<file path="src/rtl/p_hardisc.sv">
// Shared fetch-side types: aligner state and the RVC opcode marker.
package p_hardisc;

  typedef enum logic {
    AL_EMPTY = 1'b0,
    AL_HALF  = 1'b1
  } al_state_e;

  // Bits [1:0] of a halfword equal to this mark the low half of a 32-bit instruction.
  localparam logic [1:0] RVC_OPC_FULL = 2'b11;

endpackage

</file>
<file path="src/rtl/al_halfbuf.sv">
// One-halfword carry buffer: leftover upper halfword with its address and error flag.
module al_halfbuf #(
  parameter int unsigned ADDR_W = 32
) (
  input  logic              clk_i,
  input  logic              rst_i,
  input  logic              load_i,
  input  logic              clear_i,
  input  logic [15:0]       data_i,
  input  logic [ADDR_W-1:1] addr_i,
  input  logic              err_i,
  output logic [15:0]       hb_o,
  output logic [ADDR_W-1:1] hb_addr_o,
  output logic              hb_err_o
);

  logic [15:0]       hb_q;
  logic [ADDR_W-1:1] hb_addr_q;
  logic              hb_err_q;

  // Clear wins over load so a redirect always drops the carried halfword.
  always_ff @(posedge clk_i or posedge rst_i) begin
    if (rst_i) begin
      hb_q      <= '0;
      hb_addr_q <= '0;
      hb_err_q  <= 1'b0;
    end else if (clear_i) begin
      hb_q      <= '0;
      hb_addr_q <= '0;
      hb_err_q  <= 1'b0;
    end else if (load_i) begin
      hb_q      <= data_i;
      hb_addr_q <= addr_i;
      hb_err_q  <= err_i;
    end
  end

  assign hb_o      = hb_q;
  assign hb_addr_o = hb_addr_q;
  assign hb_err_o  = hb_err_q;

endmodule

</file>
<file path="src/rtl/rvc_aligner.sv">
// Splits 32-bit fetch words into aligned 16-bit RVC or 32-bit instructions, one per handshake.
module rvc_aligner
  import p_hardisc::*;
#(
  parameter int unsigned ADDR_W = 32,
  parameter bit          RVC_EN = 1'b1
) (
  input  logic              s_clk_i,
  input  logic              s_reset_i,
  input  logic              s_flush_i,
  input  logic [ADDR_W-1:0] s_flush_addr_i,
  input  logic              s_fetch_valid_i,
  input  logic [31:0]       s_fetch_data_i,
  input  logic [ADDR_W-1:0] s_fetch_addr_i,
  input  logic              s_fetch_err_i,
  output logic              s_fetch_ready_o,
  output logic              s_instr_valid_o,
  output logic [31:0]       s_instr_o,
  output logic [ADDR_W-1:0] s_instr_addr_o,
  output logic              s_instr_rvc_o,
  output logic              s_instr_err_o,
  input  logic              s_instr_ready_i
);

  al_state_e state_q, state_d;
  logic      skip_q, skip_d;

  logic              hb_load, hb_clear;
  logic [15:0]       hb;
  logic [ADDR_W-1:1] hb_addr;
  logic              hb_err;

  logic [15:0]       lo, hi;
  logic [ADDR_W-1:1] hi_addr;
  logic              lo_rvc, hi_rvc, hb_rvc;
  logic              accept, consume;

  logic unused_addr_bits;
  assign unused_addr_bits = ^{s_fetch_addr_i[1:0], s_flush_addr_i[ADDR_W-1:2], s_flush_addr_i[0]};

  assign lo      = s_fetch_data_i[15:0];
  assign hi      = s_fetch_data_i[31:16];
  assign hi_addr = {s_fetch_addr_i[ADDR_W-1:2], 1'b1};
  assign lo_rvc  = RVC_EN && (lo[1:0] != RVC_OPC_FULL);
  assign hi_rvc  = RVC_EN && (hi[1:0] != RVC_OPC_FULL);
  assign hb_rvc  = RVC_EN && (hb[1:0] != RVC_OPC_FULL);

  assign accept  = s_instr_valid_o & s_instr_ready_i;
  assign consume = s_fetch_valid_i & s_fetch_ready_o;

  al_halfbuf #(
    .ADDR_W (ADDR_W)
  ) u_halfbuf (
    .clk_i     (s_clk_i),
    .rst_i     (s_reset_i),
    .load_i    (hb_load),
    .clear_i   (hb_clear),
    .data_i    (hi),
    .addr_i    (hi_addr),
    .err_i     (s_fetch_err_i),
    .hb_o      (hb),
    .hb_addr_o (hb_addr),
    .hb_err_o  (hb_err)
  );

  always_ff @(posedge s_clk_i or posedge s_reset_i) begin
    if (s_reset_i) begin
      state_q <= AL_EMPTY;
      skip_q  <= 1'b0;
    end else begin
      state_q <= state_d;
      skip_q  <= skip_d;
    end
  end

  always_comb begin
    state_d  = state_q;
    skip_d   = skip_q;
    hb_load  = 1'b0;
    hb_clear = 1'b0;
    if (s_flush_i) begin
      state_d  = AL_EMPTY;
      skip_d   = RVC_EN && s_flush_addr_i[1];
      hb_clear = 1'b1;
    end else begin
      unique case (state_q)
        AL_EMPTY: begin
          if (!skip_q) begin
            if (accept && lo_rvc) begin
              hb_load = 1'b1;
              state_d = AL_HALF;
            end
          end else if (hi_rvc) begin
            if (accept) skip_d = 1'b0;
          end else if (consume) begin
            // Upper half starts a 32-bit instruction: park it and wait for its second half.
            hb_load = 1'b1;
            skip_d  = 1'b0;
            state_d = AL_HALF;
          end
        end
        AL_HALF: begin
          if (hb_rvc) begin
            if (accept) state_d = AL_EMPTY;
          end else if (accept) begin
            hb_load = 1'b1;
          end
        end
        default: state_d = AL_EMPTY;
      endcase
    end
  end

  always_comb begin
    s_instr_valid_o = 1'b0;
    s_fetch_ready_o = 1'b0;
    s_instr_o       = '0;
    s_instr_addr_o  = '0;
    s_instr_rvc_o   = 1'b0;
    s_instr_err_o   = 1'b0;
    if (!s_reset_i && !s_flush_i) begin
      unique case (state_q)
        AL_EMPTY: begin
          if (!skip_q) begin
            s_instr_valid_o = s_fetch_valid_i;
            s_fetch_ready_o = s_instr_ready_i;
            s_instr_addr_o  = s_fetch_addr_i;
            s_instr_err_o   = s_fetch_err_i;
            s_instr_rvc_o   = lo_rvc;
            s_instr_o       = lo_rvc ? {16'h0000, lo} : s_fetch_data_i;
          end else if (hi_rvc) begin
            s_instr_valid_o = s_fetch_valid_i;
            s_fetch_ready_o = s_instr_ready_i;
            s_instr_addr_o  = {hi_addr, 1'b0};
            s_instr_err_o   = s_fetch_err_i;
            s_instr_rvc_o   = 1'b1;
            s_instr_o       = {16'h0000, hi};
          end else begin
            s_fetch_ready_o = 1'b1;
          end
        end
        AL_HALF: begin
          s_instr_addr_o = {hb_addr, 1'b0};
          if (hb_rvc) begin
            s_instr_valid_o = 1'b1;
            s_instr_rvc_o   = 1'b1;
            s_instr_err_o   = hb_err;
            s_instr_o       = {16'h0000, hb};
          end else begin
            s_instr_valid_o = s_fetch_valid_i;
            s_fetch_ready_o = s_instr_ready_i;
            s_instr_err_o   = hb_err | s_fetch_err_i;
            s_instr_o       = {lo, hb};
          end
        end
        default: ;
      endcase
    end
  end

endmodule

</file>
<file path="config.mk">
export PLATFORM = ihp-sg13g2
export DESIGN_NAME = rvc_aligner
export DESIGN_NICKNAME = d
export VERILOG_FILES = /design/src/rtl/p_hardisc.sv /design/src/rtl/al_halfbuf.sv /design/src/rtl/rvc_aligner.sv
export SDC_FILE = /design/constraint.sdc
export NUM_CORES = 1
export LEC_CHECK = 0
export BUFFER_PORTS_ARGS = -buffer_cell sg13g2_buf_4
export CORE_ASPECT_RATIO = 0.5
export CORE_UTILIZATION = 38
export DETAILED_ROUTE_END_ITERATION = 6
export GPL_TIMING_DRIVEN = 0
export MAX_ROUTING_LAYER = Metal4
export PLACE_DENSITY = 0.69
export SLEW_MARGIN = 20
export SYNTH_ARGS = -nofsm -noshare
export SYNTH_HDL_FRONTEND = slang
export SYNTH_SLANG_ARGS = --single-unit
export TNS_END_PERCENT = 20
</file>
<file path="constraint.sdc">
create_clock -name s_clk_i -period 1.8 [get_ports s_clk_i]
set_input_delay 0.09 -clock s_clk_i [delete_from_list [all_inputs] [get_ports s_clk_i]]
set_output_delay 0.09 -clock s_clk_i [all_outputs]
set_load 0.1 [all_outputs]
</file>
<file path="ihp-sg13g2_excerpts/config.mk">
# Excerpt of ihp-sg13g2/config.mk
# The design's config.mk overrides what is set with ?=.
export DONT_USE_CELLS += \
sg13g2_lgcp_1 \
sg13g2_sighold \
sg13g2_slgcp_1 \
sg13g2_dfrbp_2
export IO_PLACER_V ?= Metal2
export IO_PLACER_H ?= Metal3
export MIN_ROUTING_LAYER    ?= Metal2
export MAX_ROUTING_LAYER    ?= Metal5
</file>
<file path="ihp-sg13g2_excerpts/tech.lef">
# Excerpt of ihp-sg13g2/lef/sg13g2_tech.lef
LAYER Metal1
  TYPE ROUTING ;
  DIRECTION HORIZONTAL ;
  PITCH 0.42 ;
  WIDTH 0.16 ;
END Metal1
LAYER Metal2
  TYPE ROUTING ;
  DIRECTION VERTICAL ;
  PITCH 0.48 ;
  WIDTH 0.20 ;
END Metal2
LAYER Metal3
  TYPE ROUTING ;
  DIRECTION HORIZONTAL ;
  PITCH 0.42 ;
  WIDTH 0.20 ;
END Metal3
LAYER Metal4
  TYPE ROUTING ;
  DIRECTION VERTICAL ;
  PITCH 0.48 ;
  WIDTH 0.20 ;
END Metal4
LAYER Metal5
  TYPE ROUTING ;
  DIRECTION HORIZONTAL ;
  PITCH 0.42 ;
  WIDTH 0.20 ;
END Metal5
# Excerpt of ihp-sg13g2/lef/sg13g2_stdcell.lef
SITE CoreSite
  CLASS CORE ;
  SIZE 0.48 BY 3.78 ;
END CoreSite
</file>
<file path="ihp-sg13g2_excerpts/setRC.tcl">
# Excerpt of ihp-sg13g2/setRC.tcl
# Resistance in kohm and capacitance in pF, per um of wire. Final timing uses extracted values instead.
set_layer_rc -layer Metal2 -resistance 2.53519E-03 -capacitance 1.69121E-04
set_layer_rc -layer Metal3 -resistance 1.54329E-03 -capacitance 1.82832E-04
set_layer_rc -layer Metal4 -resistance 6.31424E-04 -capacitance 1.66454E-04
set_layer_rc -layer Metal5 -resistance 6.84051E-04 -capacitance 8.57431E-05
set_wire_rc -signal -resistance 2.07259E-03 -capacitance 1.73072E-04
set_wire_rc -clock -resistance 2.48603E-03 -capacitance 1.44812E-04
</file>
<file path="ihp-sg13g2_excerpts/cells.lib">
/* An excerpt, not the whole library; the values are those that the flow read. It holds, for a
   selection of cell families, the type with the most total area after synthesis of run 1. Some
   cells of the worst setup path after synthesis of run 1 are included. Delay tables are given for
   some arcs of that path. Where several tables fit an arc's edges, the slowest sets its delay;
   tables that set no delay on this path are left out. The other tables are samples, cut to their
   first index points. Everything else is left out. */
/* ihp-sg13g2/lib/sg13g2_stdcell_typ_1p20V_25C.lib */
library (sg13g2_stdcell_typ_1p20V_25C) {
  delay_model : table_lookup;
  capacitive_load_unit (1,pf);
  leakage_power_unit : "1pW";
  time_unit : "1ns";
  voltage_unit : "1V";
  nom_temperature : 25;
  nom_voltage : 1.2;
  operating_conditions (sg13g2_stdcell_typ_1p20V_25C) {
    process : 1;
    temperature : 25;
    voltage : 1.2;
  }
  lu_table_template (TIMING_DELAY_7x7ds1) {
    variable_1 : input_net_transition;
    variable_2 : total_output_net_capacitance;
  }
  power_lut_template (passive_POWER_7x1ds1) {
    variable_1 : input_transition_time;
  }
  cell (sg13g2_a21o_1) {
    area : 12.7008;
    pin (X) {
      direction : "output";
      function : "((A1*A2)+B1)";
      timing () {
        related_pin : "A2";
        timing_sense : positive_unate;
        timing_type : combinational;
        when : "!B1";
        cell_rise (TIMING_DELAY_7x7ds1) {
          index_1 ("0.0186, 0.0966, 0.174, 0.3294, 0.6408, 1.263, 2.5074");
          index_2 ("0.001, 0.0234, 0.039, 0.0648, 0.108, 0.18, 0.3");
          values ( \
            "0.0846909, 0.155278, 0.199183, 0.271057, 0.390935, 0.59023, 0.922085", \
            "0.117911, 0.188922, 0.232824, 0.304773, 0.424575, 0.62442, 0.95584", \
            "0.142171, 0.214277, 0.258252, 0.330322, 0.450171, 0.649512, 0.981379", \
            "0.17877, 0.252846, 0.296815, 0.3688, 0.488619, 0.687889, 1.01985", \
            "0.232075, 0.311295, 0.355585, 0.427341, 0.546953, 0.74658, 1.07855", \
            "0.304253, 0.394796, 0.439326, 0.510855, 0.629981, 0.829792, 1.16153", \
            "0.400099, 0.509819, 0.556676, 0.629451, 0.749362, 0.949057, 1.28164" \
          );
        }
      }
    }
    pin (A1) {
      direction : "input";
      capacitance : 0.00271758;
    }
    pin (A2) {
      direction : "input";
      capacitance : 0.00280734;
    }
    pin (B1) {
      direction : "input";
      capacitance : 0.00263163;
    }
  }
  cell (sg13g2_buf_8) {
    area : 23.5872;
    pin (X) {
      direction : "output";
      function : "A";
      timing () {
        related_pin : "A";
        timing_sense : positive_unate;
        timing_type : combinational;
        cell_rise (TIMING_DELAY_7x7ds1) {
          index_1 ("0.0186, 0.0966, 0.174, 0.3294, 0.6408, 1.263, 2.5074");
          index_2 ("0.001, 0.1872, 0.312, 0.5184, 0.864, 1.44, 2.4");
          values ( \
            "0.0558704, 0.128711, 0.172578, 0.244419, 0.365035, 0.565099, 0.898737", \
            "0.0936785, 0.167695, 0.211413, 0.283443, 0.403843, 0.604508, 0.938082", \
            "0.118276, 0.194256, 0.23788, 0.309986, 0.430223, 0.630608, 0.964049", \
            "0.153844, 0.234287, 0.277558, 0.348997, 0.468887, 0.668695, 1.00243", \
            "0.202884, 0.292883, 0.335451, 0.406911, 0.526009, 0.725633, 1.05896", \
            "0.269509, 0.377137, 0.419155, 0.489546, 0.608051, 0.806617, 1.13888", \
            "0.359444, 0.487487, 0.536873, 0.606497, 0.725066, 0.923544, 1.25452" \
          );
        }
      }
    }
    pin (A) {
      direction : "input";
      capacitance : 0.00856578;
    }
  }
  cell (sg13g2_dfrbpq_1) {
    area : 48.9888;
    cell_leakage_power : 510.516;
    pin (Q) {
      direction : "output";
      function : "IQ";
    }
    pin (CLK) {
      direction : "input";
      capacitance : 0.00276968;
      internal_power () {
        rise_power (passive_POWER_7x1ds1) {
          index_1 ("0.0186, 0.0966, 0.174");
          values ( \
            "0.0110468, 0.0106605, 0.0106869" \
          );
        }
      }
    }
    pin (D) {
      direction : "input";
      capacitance : 0.00141962;
    }
    pin (RESET_B) {
      direction : "input";
      capacitance : 0.00508666;
    }
    ff (IQ,IQN) {
      clear : "RESET_B'";
      clocked_on : "CLK";
      next_state : "D";
    }
  }
  cell (sg13g2_inv_1) {
    area : 5.4432;
    pin (Y) {
      direction : "output";
      function : "!(A)";
      timing () {
        related_pin : "A";
        timing_sense : negative_unate;
        timing_type : combinational;
        cell_rise (TIMING_DELAY_7x7ds1) {
          index_1 ("0.0186, 0.0966, 0.174, 0.3294, 0.6408, 1.263, 2.5074");
          index_2 ("0.001, 0.0234, 0.039, 0.0648, 0.108, 0.18, 0.3");
          values ( \
            "0.0205647, 0.0848969, 0.128137, 0.199515, 0.318905, 0.518173, 0.849492", \
            "0.0398334, 0.127379, 0.172342, 0.243951, 0.363448, 0.563548, 0.894211", \
            "0.0494593, 0.16103, 0.211237, 0.285953, 0.405855, 0.604919, 0.93662", \
            "0.06145, 0.213087, 0.276414, 0.363301, 0.491278, 0.693125, 1.02497", \
            "0.0755205, 0.288689, 0.374069, 0.487653, 0.64212, 0.86334, 1.20383", \
            "0.0904964, 0.386189, 0.508826, 0.663145, 0.869187, 1.1435, 1.52963", \
            "0.103076, 0.507299, 0.680755, 0.904929, 1.19043, 1.56201, 2.05537" \
          );
        }
      }
    }
    pin (A) {
      direction : "input";
      capacitance : 0.00286745;
    }
  }
  cell (sg13g2_nand3_1) {
    area : 9.072;
    cell_leakage_power : 87.1848;
    pin (Y) {
      direction : "output";
      function : "!(A*B*C)";
    }
    pin (A) {
      direction : "input";
      capacitance : 0.00287977;
    }
    pin (B) {
      direction : "input";
      capacitance : 0.00300949;
    }
    pin (C) {
      direction : "input";
      capacitance : 0.00297917;
    }
  }
  cell (sg13g2_nor2_1) {
    area : 7.2576;
    cell_leakage_power : 82.9235;
    pin (Y) {
      direction : "output";
      function : "!(A+B)";
    }
    pin (A) {
      direction : "input";
      capacitance : 0.00304068;
    }
    pin (B) {
      direction : "input";
      capacitance : 0.00291906;
    }
  }
  cell (sg13g2_o21ai_1) {
    area : 9.072;
    cell_leakage_power : 126.64;
    pin (Y) {
      direction : "output";
      function : "!((A1+A2)*B1)";
    }
    pin (A1) {
      direction : "input";
      capacitance : 0.00337155;
    }
    pin (A2) {
      direction : "input";
      capacitance : 0.0033406;
    }
    pin (B1) {
      direction : "input";
      capacitance : 0.00320963;
    }
  }
}
</file>
# --- Cells and area after synthesis of run 1, for the excerpt's cell types ---
synth_cells_by_type:
  columns: ["cell", "n", "total_area_um2"]
  rows:
  - ["dfrbpq_1", 50, 2449.4]
  - ["nor2_1", 99, 718.5]
  - ["o21ai_1", 52, 471.7]
  - ["nand3_1", 48, 435.5]
  - ["inv_1", 54, 293.9]
  - ["buf_8", 4, 94.3]
  - ["a21o_1", 1, 12.7]
  - ["types not in the excerpt (18)", 146, 1427.3]
  - ["total", 454, 5903.4]

# --- Cell delays on the worst setup path before layout of run 1 ---
# Ideal clock, no wire load.
synth_launch:
  path_type: "input -> register"
  port_arrival_ns: 0.0900
synth_path_arcs:
  columns: ["cell", "pins", "edge_in_out", "input_slew_ns", "fanout", "load_pF", "cell_delay_ns"]
  rows:
  - ["inv_1", "A -> Y", "fall -> rise", 0.0000, 52, 0.2604, 0.7296]
  - ["nand4_1", "A -> Y", "rise -> fall", 1.0527, 2, 0.0060, 0.2810]
  - ["a221oi_1", "B1 -> Y", "fall -> rise", 0.2389, 1, 0.0027, 0.1697]
  - ["buf_2", "A -> X", "rise -> rise", 0.1134, 4, 0.0113, 0.1149]
  - ["a21o_1", "A2 -> X", "rise -> rise", 0.0387, 2, 0.0114, 0.1260]
  - ["buf_8", "A -> X", "rise -> rise", 0.0805, 10, 0.0508, 0.1056]
  - ["buf_8", "A -> X", "rise -> rise", 0.0408, 10, 0.0353, 0.0801]
  - ["o21ai_1", "A2 -> Y", "rise -> fall", 0.0319, 1, 0.0014, 0.0451]
synth_path_end:
  arrival_ns: 1.7420
  required_ns: 1.6783
  path_slack_ns: -0.0636

==> results of run 1 <==
==> placed cells by master (no fill, tap or decap), types with 6 or more instances in the layout <==
| cell type | n |
|---|---|
| a21oi_1 | 38 |
| a221oi_1 | 16 |
| a22oi_1 | 18 |
| buf_1 | 74 |
| buf_2 | 6 |
| buf_4 | 143 |
| buf_8 | 14 |
| dfrbpq_1 | 50 |
| inv_1 | 59 |
| nand2_1 | 9 |
| nand3_1 | 48 |
| nor2_1 | 98 |
| nor3_1 | 15 |
| o21ai_1 | 52 |
==> per-stage QoR <==
stage	area, sq um	power (mW)
6_report	8560	2.93
5_1_grt	8560	3.02
4_1_cts	8510	2.93
3_5_place_dp	8250	2.25
3_3_place_gp	7910	2.22
2_1_floorplan	5910	1.97
==> final cells by class <==
class                      instances  area share (%)
buffer                            40            4.56
clock buffer                       9            2.48
clock inverter                     6           0.382
inverter                          54            3.45
multi-input combinational        310            32.5
sequential                        50            28.6
timing repair buffer             188            28.0
==> Yosys cell counts <==
library cell	n
nor2_2	1
a22oi_1	18
nand3_1	48
and2_1	2
nand3b_1	2
buf_1	29
and3_1	2
inv_1	54
mux2_1	1
nand4_1	1
nor2b_2	1
buf_4	4
buf_2	3
nor2_1	99
a21oi_1	38
buf_8	4
nand2b_1	1
dfrbpq_1	50
or2_1	1
a221oi_1	16
a21o_1	1
nor2b_1	1
nor3_1	16
nand2_1	9
o21ai_1	52
==> cell families after synthesis <==
logic type             synth area share (%)
multiplexers                          0.307
flip-flops                             41.5
AO/OA/AOI/OAI                          21.3
AND/OR/NAND/NOR                        25.3
buffers and inverters                  11.6
==> registers in the layout (all words and copies together), names as in the netlist <==
signal and flops:
u_halfbuf.hb_err_o 1, u_halfbuf.hb_o 16, skip_q 1, u_halfbuf.hb_addr_o 31, state_q 1
==> worst reg2reg max path, stage delays in order, from the launching register on <==
cell and delay [ns]:
dfrbpq_1 0.21, and3_1 0.13, buf_2 0.08, buf_2 0.13, a21oi_1 0.08, a221oi_1 0.16
buf_2 0.13, a21o_1 0.14, buf_8 0.09, buf_4 0.12, buf_8 0.09, buf_4 0.12
o21ai_1 0.07
==> power by group <==
| group | switching, mW | internal (mW) |
|---|---|---|
| registers | 0.0104 | 1.55 |
| clock network | 0.305 | 0.378 |
| logic | 0.446 | 0.239 |
==> what timing repair did <==
action | in CTS | in global routing
pin swaps | 0 | 1
setup endpoints to repair | 24 | 32
gates resized for setup | 5 | 6
setup buffers | 0 | 3
==> per-layer routing <==
metal | wire (um) | up-vias | share of wire (%) | track usage (%)
Metal4 | 322 | 0 | 1.8 | 0
Metal2 | 9490 | 1732 | 53 | 22.7
Metal3 | 7960 | 76 | 45 | 14.8
Metal5 | 0 | - | 0 | -
Metal1 | - | 1978 | - | -
==> worst max path at each step <==
stage                                              end  slack, ns  cells after the start
floorplan                                s_instr_o[10]      -0.02                      5
global placement    u_halfbuf.hb_addr_o[3]$_DFFE_PP0P_       0.01                      9
detailed placement  u_halfbuf.hb_addr_o[2]$_DFFE_PP0P_      -0.17                     13
CTS                                      s_instr_o[27]       0.03                      9
global route                             s_instr_o[10]      -0.02                      8
finish              u_halfbuf.hb_addr_o[5]$_DFFE_PP0P_       0.12                     12
==> impl_metrics.toml, run 1 <==
[hold_path]
holdPathEnd = "state_q$_DFF_PP0_"
min_path_cells = 2
hold_path_class = "input pin to register"
min_from = "s_flush_i"

[worst_setup_path]
crit_required_ns = 1.86
r2r_cells = 12
crit_type = "register to register"
critPathLaunchType = "register"
worstPathArrival_ns = 1.74
cp_max_fo = 8
max_stage_delay_ns = 0.21
r2r_slack_ns = 0.12
r2r-end = "u_halfbuf.hb_addr_o[5]$_DFFE_PP0P_"
cpMaxStageDelayCell = "dfrbpq_1"
crit_family = "buffers and inverters"
cp_common_cell = "buf_2"
worst_setup_path_end_kind = "register"
crit_buf_inv = 7
r2r-start = "u_halfbuf.hb_o[1]$_DFFE_PP0P_"
crit_chain = "and3_1 > buf_2 > buf_2 > a21oi_1 > a221oi_1 > buf_2 > a21o_1 > buf_8 > buf_4 > buf_8 > buf_4 > o21ai_1"
startpoint = "u_halfbuf.hb_o[1]$_DFFE_PP0P_"

[pwr]
powerDensity_nw_per_um2 = 342
vdd_drop_max_mv = 7.10
leakagePower_nw = 434

[global_routing]
antenna_found_initial = 0
track_usage_pct = 12.7
grt_max_degree = 9
grt_pass1_wl_um = 27600
overflow = 0
grt_pass1_vias = 3946

[floorplanning]
rows = 22
initial_core_util_pct = 40.4
die_y_um = 123
chipWidth_um = 211
dieArea_sq_um = 26000
io-pin-count = 170
core_sq_um = 14600
tap_cells = 0

[clock_network]
cts_buffer_depth = 2
numCtsBuffers = 9
cts.sinks = 50
htreeDepth = 3
cts-root-buf = "buf_8"
cts_tree = "done"
clk_pin_slew_ns = 0.03
postCtsHoldBufs = 0
clock_latency_ns = 0.18

[synthesis]
synthCells = 454
synth_area_sq_um = 5900
synth_cell_types = 25
synth_top_cell_by_area = "dfrbpq_1"
syn-num-nets = 556
ys_ff_latch = 50
yosys_warnings = 1
synth_top_area_share_pct = 41.5
ys_seq_area_share_pct = 41.5
avgSynthCellArea_sq_um = 13.0
synth.area.top_cells = "dfrbpq_1 (41%), nor2_1 (12%), o21ai_1 (8.0%), nand3_1 (7.4%), a21oi_1 (5.8%)"

[detailed_routing]
viasPerCell = 5.76
post_drt_wl_per_cell_um = 27.0
num_vias = 3786
drt_iter0_drc = 170
ant_nets = 0
firstDrtPassIters = 4
routed_wl_um = 17800
drc = 0

[sta]
setup_slack_ns = 0.121
finalSetupTns_ns = 0
hold_viol = 0
skew_ns = 0.00419
max_freq_mhz = 596
slew_viol_final = 0
drv_fanout = 0
setup_violations = 0
period_share_pct = 93.3
tightestPinTransition_ns = 0.289
max_slew_margin_pct = 88.5
holdWs_ns = 0.0705
fin_crit_ns = 1.68

[layout]
final_nets = 755
insertedDiodeCount = 0
final_cell_count_no_fill = 657
drive_gt1_share_pct = 25.7
fin_util_pct = 58.6
syn2layout_area_growth_pct = 45.0
multi_input_area_sq_um = 2790
ff_latch_area_sq_um = 2450
fillerInstances = 830

[place]
dp_cells = 639
pre_cts_slack_ns = -0.174
dpl.hpwl_um = 14700
routabilityCongestion = 0.656
portBuffers = 138

[status]
status = "finished, final reports clean"

[flow_run]
max_cap_viol_count = 0
(Power assumes the default switching activity.)
==> run 2: changes to the inputs <==
--- a/config.mk
+++ b/config.mk
@@ -6,7 +6,7 @@
 export NUM_CORES = 1
 export LEC_CHECK = 0
 export BUFFER_PORTS_ARGS = -buffer_cell sg13g2_buf_4
-export CORE_ASPECT_RATIO = 0.5
+export CORE_MARGIN = 18
 export CORE_UTILIZATION = 38
 export DETAILED_ROUTE_END_ITERATION = 6
 export GPL_TIMING_DRIVEN = 0
==> run 2 against run 1 <==
  * Critical endpoint is now s_instr_o[30]
  * Critical path type is now register to primary output
  * Largest cell class unchanged
  * Core utilization is 0.23 points lower
  * Register-to-register slack hardly changed
  * Fmax is 2.3% lower
  * Sequential power hardly changed
==> impl_metrics.toml, run 2 (synthesis gave the netlist of run 1 again) <==
[status]
status = "finished, final reports clean"

[global_routing]
use_metal4_pct = 0.0881
grt_max_degree = 9
track_usage_pct = 13.1
top_usage_layer = "Metal2"
grt_pass1_wl_um = 28100
metal2_usage_pct = 23.7
grt_pass1_vias = 4143
grt_util_metal3_pct = 15.0
overflow = 0
antenna_found_initial = 0

[detailed_routing]
firstDrtPassIters = 4
viasPerCell = 5.81
num_vias = 3895
ant_nets = 0
drt_iter0_drc = 238
routed_wl_um = 18100
drc = 0
post_drt_wl_per_cell_um = 27.1

[pwr]
totalPowerFinal_mw = 2.73
vdd_drop_max_mv = 6.58
powerDensity_nw_per_um2 = 311
leakagePower_nw = 446

[worst_setup_path]
crit_type = "register to primary output"
crit_family = "buffers and inverters"
cp_max_fo = 8
cpMaxStageDelayCell = "nor2b_2"
critPathLaunchType = "register"
crit_required_ns = 1.71
crit_buf_inv = 5
worst_setup_path_end_kind = "primary output"
worstPathArrival_ns = 1.63
crit_chain = "buf_4 > buf_2 > nor2_2 > nor2b_2 > buf_1 > buf_2 > a22oi_1 > nor2_1 > buf_4"
max_stage_delay_ns = 0.20

[sta]
finalSetupTns_ns = 0
drv_fanout = 0
hold_viol = 0
fin_crit_ns = 1.72
slew_viol_final = 0
setup_violations = 0
max_slew_margin_pct = 88.6
period_share_pct = 95.5
rsz0062_at_grt = "yes"
max_freq_mhz = 582
tightestPinTransition_ns = 0.287
skew_ns = 0.00999

[layout]
multi_input_area_sq_um = 2790
largest_register_ffs = 31
final_common_cell = "buf_4"
insertedDiodeCount = 0
drive_gt1_share_pct = 27.8
ff_latch_area_sq_um = 2450
final_cell_mix = "buf_4 (153), nor2_1 (98), buf_1 (62), inv_1 (59), o21ai_1 (52)"
final_cell_count_no_fill = 670
syn2layout_area_growth_pct = 48.6
final_nets = 768
fillerInstances = 878

[floorplanning]
initial_core_util_pct = 39.3
chipWidth_um = 161
dieArea_sq_um = 25800
io-pin-count = 170
core_sq_um = 15000
rows = 32
tap_cells = 0
die_y_um = 161

[place]
portBuffers = 138
dpl.hpwl_um = 14900
dp_cells = 638
routabilityCongestion = 0.684

[clock_network]
cts_buffer_depth = 2
numCtsBuffers = 9
cts-root-buf = "buf_4"
cts.sinks = 50
clock_latency_ns = 0.24
cts_tree = "done"
clk_pin_slew_ns = 0.06
htreeDepth = 3

[hold_path]
hold_path_class = "input pin to register"

[flow_run]
max_cap_viol_count = 0
run 2: cell count changes in the layout (fill, tap and decap cells not counted):
cell           before  now
buf_2               6   15
buf_1              74   62
dfrbpq_2            0    1
a21oi_2             0    1
a21oi_1            38   37
dfrbpq_1           50   49
buf_4             143  153
dlygate4sd3_1       0   10
buf_8              14   10
run 2: layout make-up:
class | instances | area share, %
clock inverters | 6 | 0.372
inverters | 54 | 3.37
multi-input cells | 310 | 31.8
flip-flops and latches | 50 | 27.9
repair buffers | 202 | 30.7
plain buffers | 39 | 4.38
clock buffers | 9 | 1.49
run 2: worst paths after layout:
check / from / slack [ns] / end / cells after the start
worst max-delay path: state_q$_DFF_PP0_ / 0.08 / s_instr_o[30] / 9
worst min register to register: u_halfbuf.hb_o[10]$_DFFE_PP0P_ / 0.30 / u_halfbuf.hb_o[10]$_DFFE_PP0P_ / 2
min in group asynchronous: s_reset_i / 0.20 / u_halfbuf.hb_o[3]$_DFFE_PP0P_ / 3
worst max register to register: state_q$_DFF_PP0_ / 0.11 / u_halfbuf.hb_addr_o[18]$_DFFE_PP0P_ / 12
worst min-delay path: s_fetch_data_i[20] / 0.01 / u_halfbuf.hb_o[4]$_DFFE_PP0P_ / 3
max in group asynchronous: s_reset_i / 1.03 / u_halfbuf.hb_addr_o[29]$_DFFE_PP0P_ / 5
run 2: layer usage:
metal | routed length [um] | part of all wire, %
Metal5 | 0 | 0
Metal3 | 8130 | 45
Metal4 | 456 | 2.5
Metal2 | 9540 | 53
run 2: per-stage QoR:
stage                     hold WS [ns]  cell area [sq um]  util, %  setup slack [ns]
after floorplan                  0.143               5910        -           -0.0151
after CTS                      0.00448               8470     56.3            0.0156
final                           0.0102               8780     58.4            0.0815
after detailed placement         0.258               8240     54.8            -0.273
after global placement           0.258               7910     52.6           -0.0314
after global routing           0.00234               8780     58.4           -0.0317
run 2: power by group:
part           switching, mW  internal, mW  total (mW)
registers             0.0104          1.54        1.55
logic                  0.453         0.264       0.716
clock network          0.262         0.195       0.457
total                  0.725          2.00        2.73
run 2: timing repair:
item                                    in CTS  in global routing
hold buffers                                 1                  9
resized for setup                           16                 23
pin swaps                                    0                  1
endpoints found under the setup margin      64                 71
endpoints found under the hold margin        1                  9
setup buffers                                0                  8
run 2: worst min-delay path: cells and delay by family:
family                 cells  cell delay [ns]
buffers and inverters      1             0.06
AND/OR/NAND/NOR            1             0.04
AO/OA/AOI/OAI              1             0.04
==> run 3: changes to the inputs <==
--- a/config.mk
+++ b/config.mk
@@ -6,12 +6,14 @@
 export NUM_CORES = 1
 export LEC_CHECK = 0
 export BUFFER_PORTS_ARGS = -buffer_cell sg13g2_buf_4
+export CELL_PAD_IN_SITES_DETAIL_PLACEMENT = 1
+export CELL_PAD_IN_SITES_GLOBAL_PLACEMENT = 1
 export CORE_MARGIN = 18
-export CORE_UTILIZATION = 38
+export CORE_UTILIZATION = 32
 export DETAILED_ROUTE_END_ITERATION = 6
 export GPL_TIMING_DRIVEN = 0
 export MAX_ROUTING_LAYER = Metal4
-export PLACE_DENSITY = 0.69
+export PLACE_DENSITY_LB_ADDON = 0.1
 export SLEW_MARGIN = 20
 export SYNTH_ARGS = -nofsm -noshare
 export SYNTH_HDL_FRONTEND = slang
==> run 3 against run 2 <==
  * Core utilization down 8.2 points
  * Clock power up 3%
  * Count of clock-buffer cells in the layout unchanged
==> impl_metrics.toml, run 3 (synthesis gave the netlist of run 1 again) <==
[sta]
drv_fanout = 0
hold_viol = 0
finalSetupTns_ns = 0
max_freq_mhz = 600
skew_ns = 0.00407
fin_crit_ns = 1.67
slew_viol_final = 0
setup_slack_ns = 0.134
max_slew_margin_pct = 88.4
period_share_pct = 92.5
tightestPinTransition_ns = 0.292
setup_violations = 0
rsz0062_at_grt = "no"

[layout]
final_cell_count_no_fill = 674
final_area_sq_um = 8980
final_nets = 772
final_common_cell = "buf_4"
fillerInstances = 1290
syn2layout_area_growth_pct = 52.2
largest_register_ffs = 31
final_cell_mix = "buf_4 (145), nor2_1 (98), buf_1 (64), inv_1 (59), o21ai_1 (52)"
insertedDiodeCount = 0
drive_gt1_share_pct = 28.2

[detailed_routing]
routed_wl_um = 20100
wl_metal2_um = 10800
wl_metal3_um = 8970
num_vias = 3924
wl_metal4_um = 320
drc = 0
viasPerCell = 5.82
post_drt_wl_per_cell_um = 29.8
firstDrtPassIters = 4
top_layer_used = "Metal4"
drt_iter0_drc = 160
ant_nets = 0

[hold_path]
min_from = "s_fetch_data_i[24]"
min_path_cells = 3
hold_path_class = "input pin to register"

[floorplanning]
die_y_um = 172
core_sq_um = 17900
io-pin-count = 170
chipWidth_um = 172
tap_cells = 0
rows = 35
dieArea_sq_um = 29500
initial_core_util_pct = 33.0

[flow_run]
max_cap_viol_count = 0

[place]
dp_cells = 640
portBuffers = 138
routabilityCongestion = 0.636
dpl.hpwl_um = 16300
pre_cts_slack_ns = -0.255
postPlaceCellArea_sq_um = 8260

[global_routing]
track_usage_pct = 12.9
grt_max_degree = 9
overflow = 0
antenna_found_initial = 0
grt_pass1_wl_um = 31000
grt_pass1_vias = 4405

[worst_setup_path]
cp_max_fo = 8
max_stage_delay_ns = 0.22
crit_chain = "and3_1 > buf_2 > buf_2 > a21oi_1 > a221oi_1 > buf_2 > a21o_1 > buf_8 > buf_4 > buf_8 > buf_4 > o21ai_1"
cp.depth = 12
crit_type = "register to register"
cpMaxStageDelayCell = "dfrbpq_1"
crit_buf_inv = 7
r2r_cells = 12
cp_common_cell = "buf_2"
r2r_slack_ns = 0.13
crit_family = "buffers and inverters"
startpoint = "u_halfbuf.hb_o[0]$_DFFE_PP0P_"
worstPathArrival_ns = 1.79
worst_setup_path_end_kind = "register"
critPathLaunchType = "register"
crit_required_ns = 1.92
r2r-start = "u_halfbuf.hb_o[0]$_DFFE_PP0P_"

[clock_network]
htreeDepth = 3
cts.sinks = 50
cts_tree = "done"
clock_latency_ns = 0.24
clk_pin_slew_ns = 0.05
cts_buffer_depth = 2
cts-root-buf = "buf_4"
numCtsBuffers = 9

[pwr]
clkPwrFrac_pct = 16.9
power_switching_mw = 0.752
leakagePower_nw = 561
netSwitchingFraction_pct = 27.1
pwr-share-comb_pct = 27.1
internal-power_mw = 2.02
powerDensity_nw_per_um2 = 308
seq_power_share_pct = 56.0
vdd_drop_max_mv = 3.75

[status]
status = "finished, final reports clean"
==> run 3: cell types whose count changed in the layout (fill, tap and decap cells not counted) <==
cell           previous run  this run
buf_2                    15        11
a21oi_1                  37        38
dlygate4sd3_1            10        13
nor3_2                    1         7
buf_1                    62        64
buf_8                    10        21
buf_4                   153       145
a21oi_2                   1         0
nor3_1                   15         9
==> run 3: cell type report <==
class / instances / area (sq um) / area share (%)
repair buffers: 205 / 2850 / 31.7
multi-input cells: 310 / 2830 / 31.5
flip-flops and latches: 50 / 2450 / 27.3
plain buffers: 40 / 394 / 4.38
inverters: 54 / 296 / 3.29
clock buffers: 9 / 131 / 1.45
clock inverters: 6 / 32.7 / 0.363
==> run 3: routing by layer <==
metal   track usage [%]  vias up
Metal2             23.0     1866
Metal4            0.124        0
Metal5                -        -
Metal3             15.0       43
Metal1                -     2015
==> run 3: path summary, 6_finish.rpt <==
path / to
min reg2reg: u_halfbuf.hb_o[10]$_DFFE_PP0P_
min: u_halfbuf.hb_o[8]$_DFFE_PP0P_
max: u_halfbuf.hb_o[14]$_DFFE_PP0P_
min in group asynchronous: u_halfbuf.hb_addr_o[1]$_DFFE_PP0P_
max in group asynchronous: u_halfbuf.hb_addr_o[30]$_DFFE_PP0P_
max reg2reg: u_halfbuf.hb_o[14]$_DFFE_PP0P_
==> run 3: repair_timing <==
action	4_1_cts	5_1_grt
hold endpoints to repair	6	7
hold buffers	6	7
setup buffers	2	4
setup endpoints to repair	66	62
resized for setup	19	38
pin swaps	0	0
gates cloned	0	0
==> run 3: tightest hold or removal path, cell delays in order <==
cell	delay (ns)
buf_4	0.06
nand3_1	0.04
o21ai_1	0.04
==> run 3: power by group through the flow <==
stage	logic [mW]	registers (mW)	clock network, mW
after global routing	0.801	1.55	0.515
after detailed placement	0.688	1.57	0
final	0.750	1.55	0.469
after CTS	0.709	1.55	0.481
after global placement	0.649	1.57	0
after floorplan	0.405	1.57	0
==> run 3: per-stage QoR <==
stage / total power [mW] / utilization (%) / hold slack [ns]
2_1_floorplan: 1.97 / - / 0.143
3_3_place_gp: 2.22 / 44.2 / 0.252
3_5_place_dp: 2.26 / 46.1 / 0.261
4_1_cts: 2.74 / 48.0 / 0.0000885
5_1_grt: 2.87 / 50.2 / 0.0000501
6_report: 2.77 / 50.2 / 0.0148
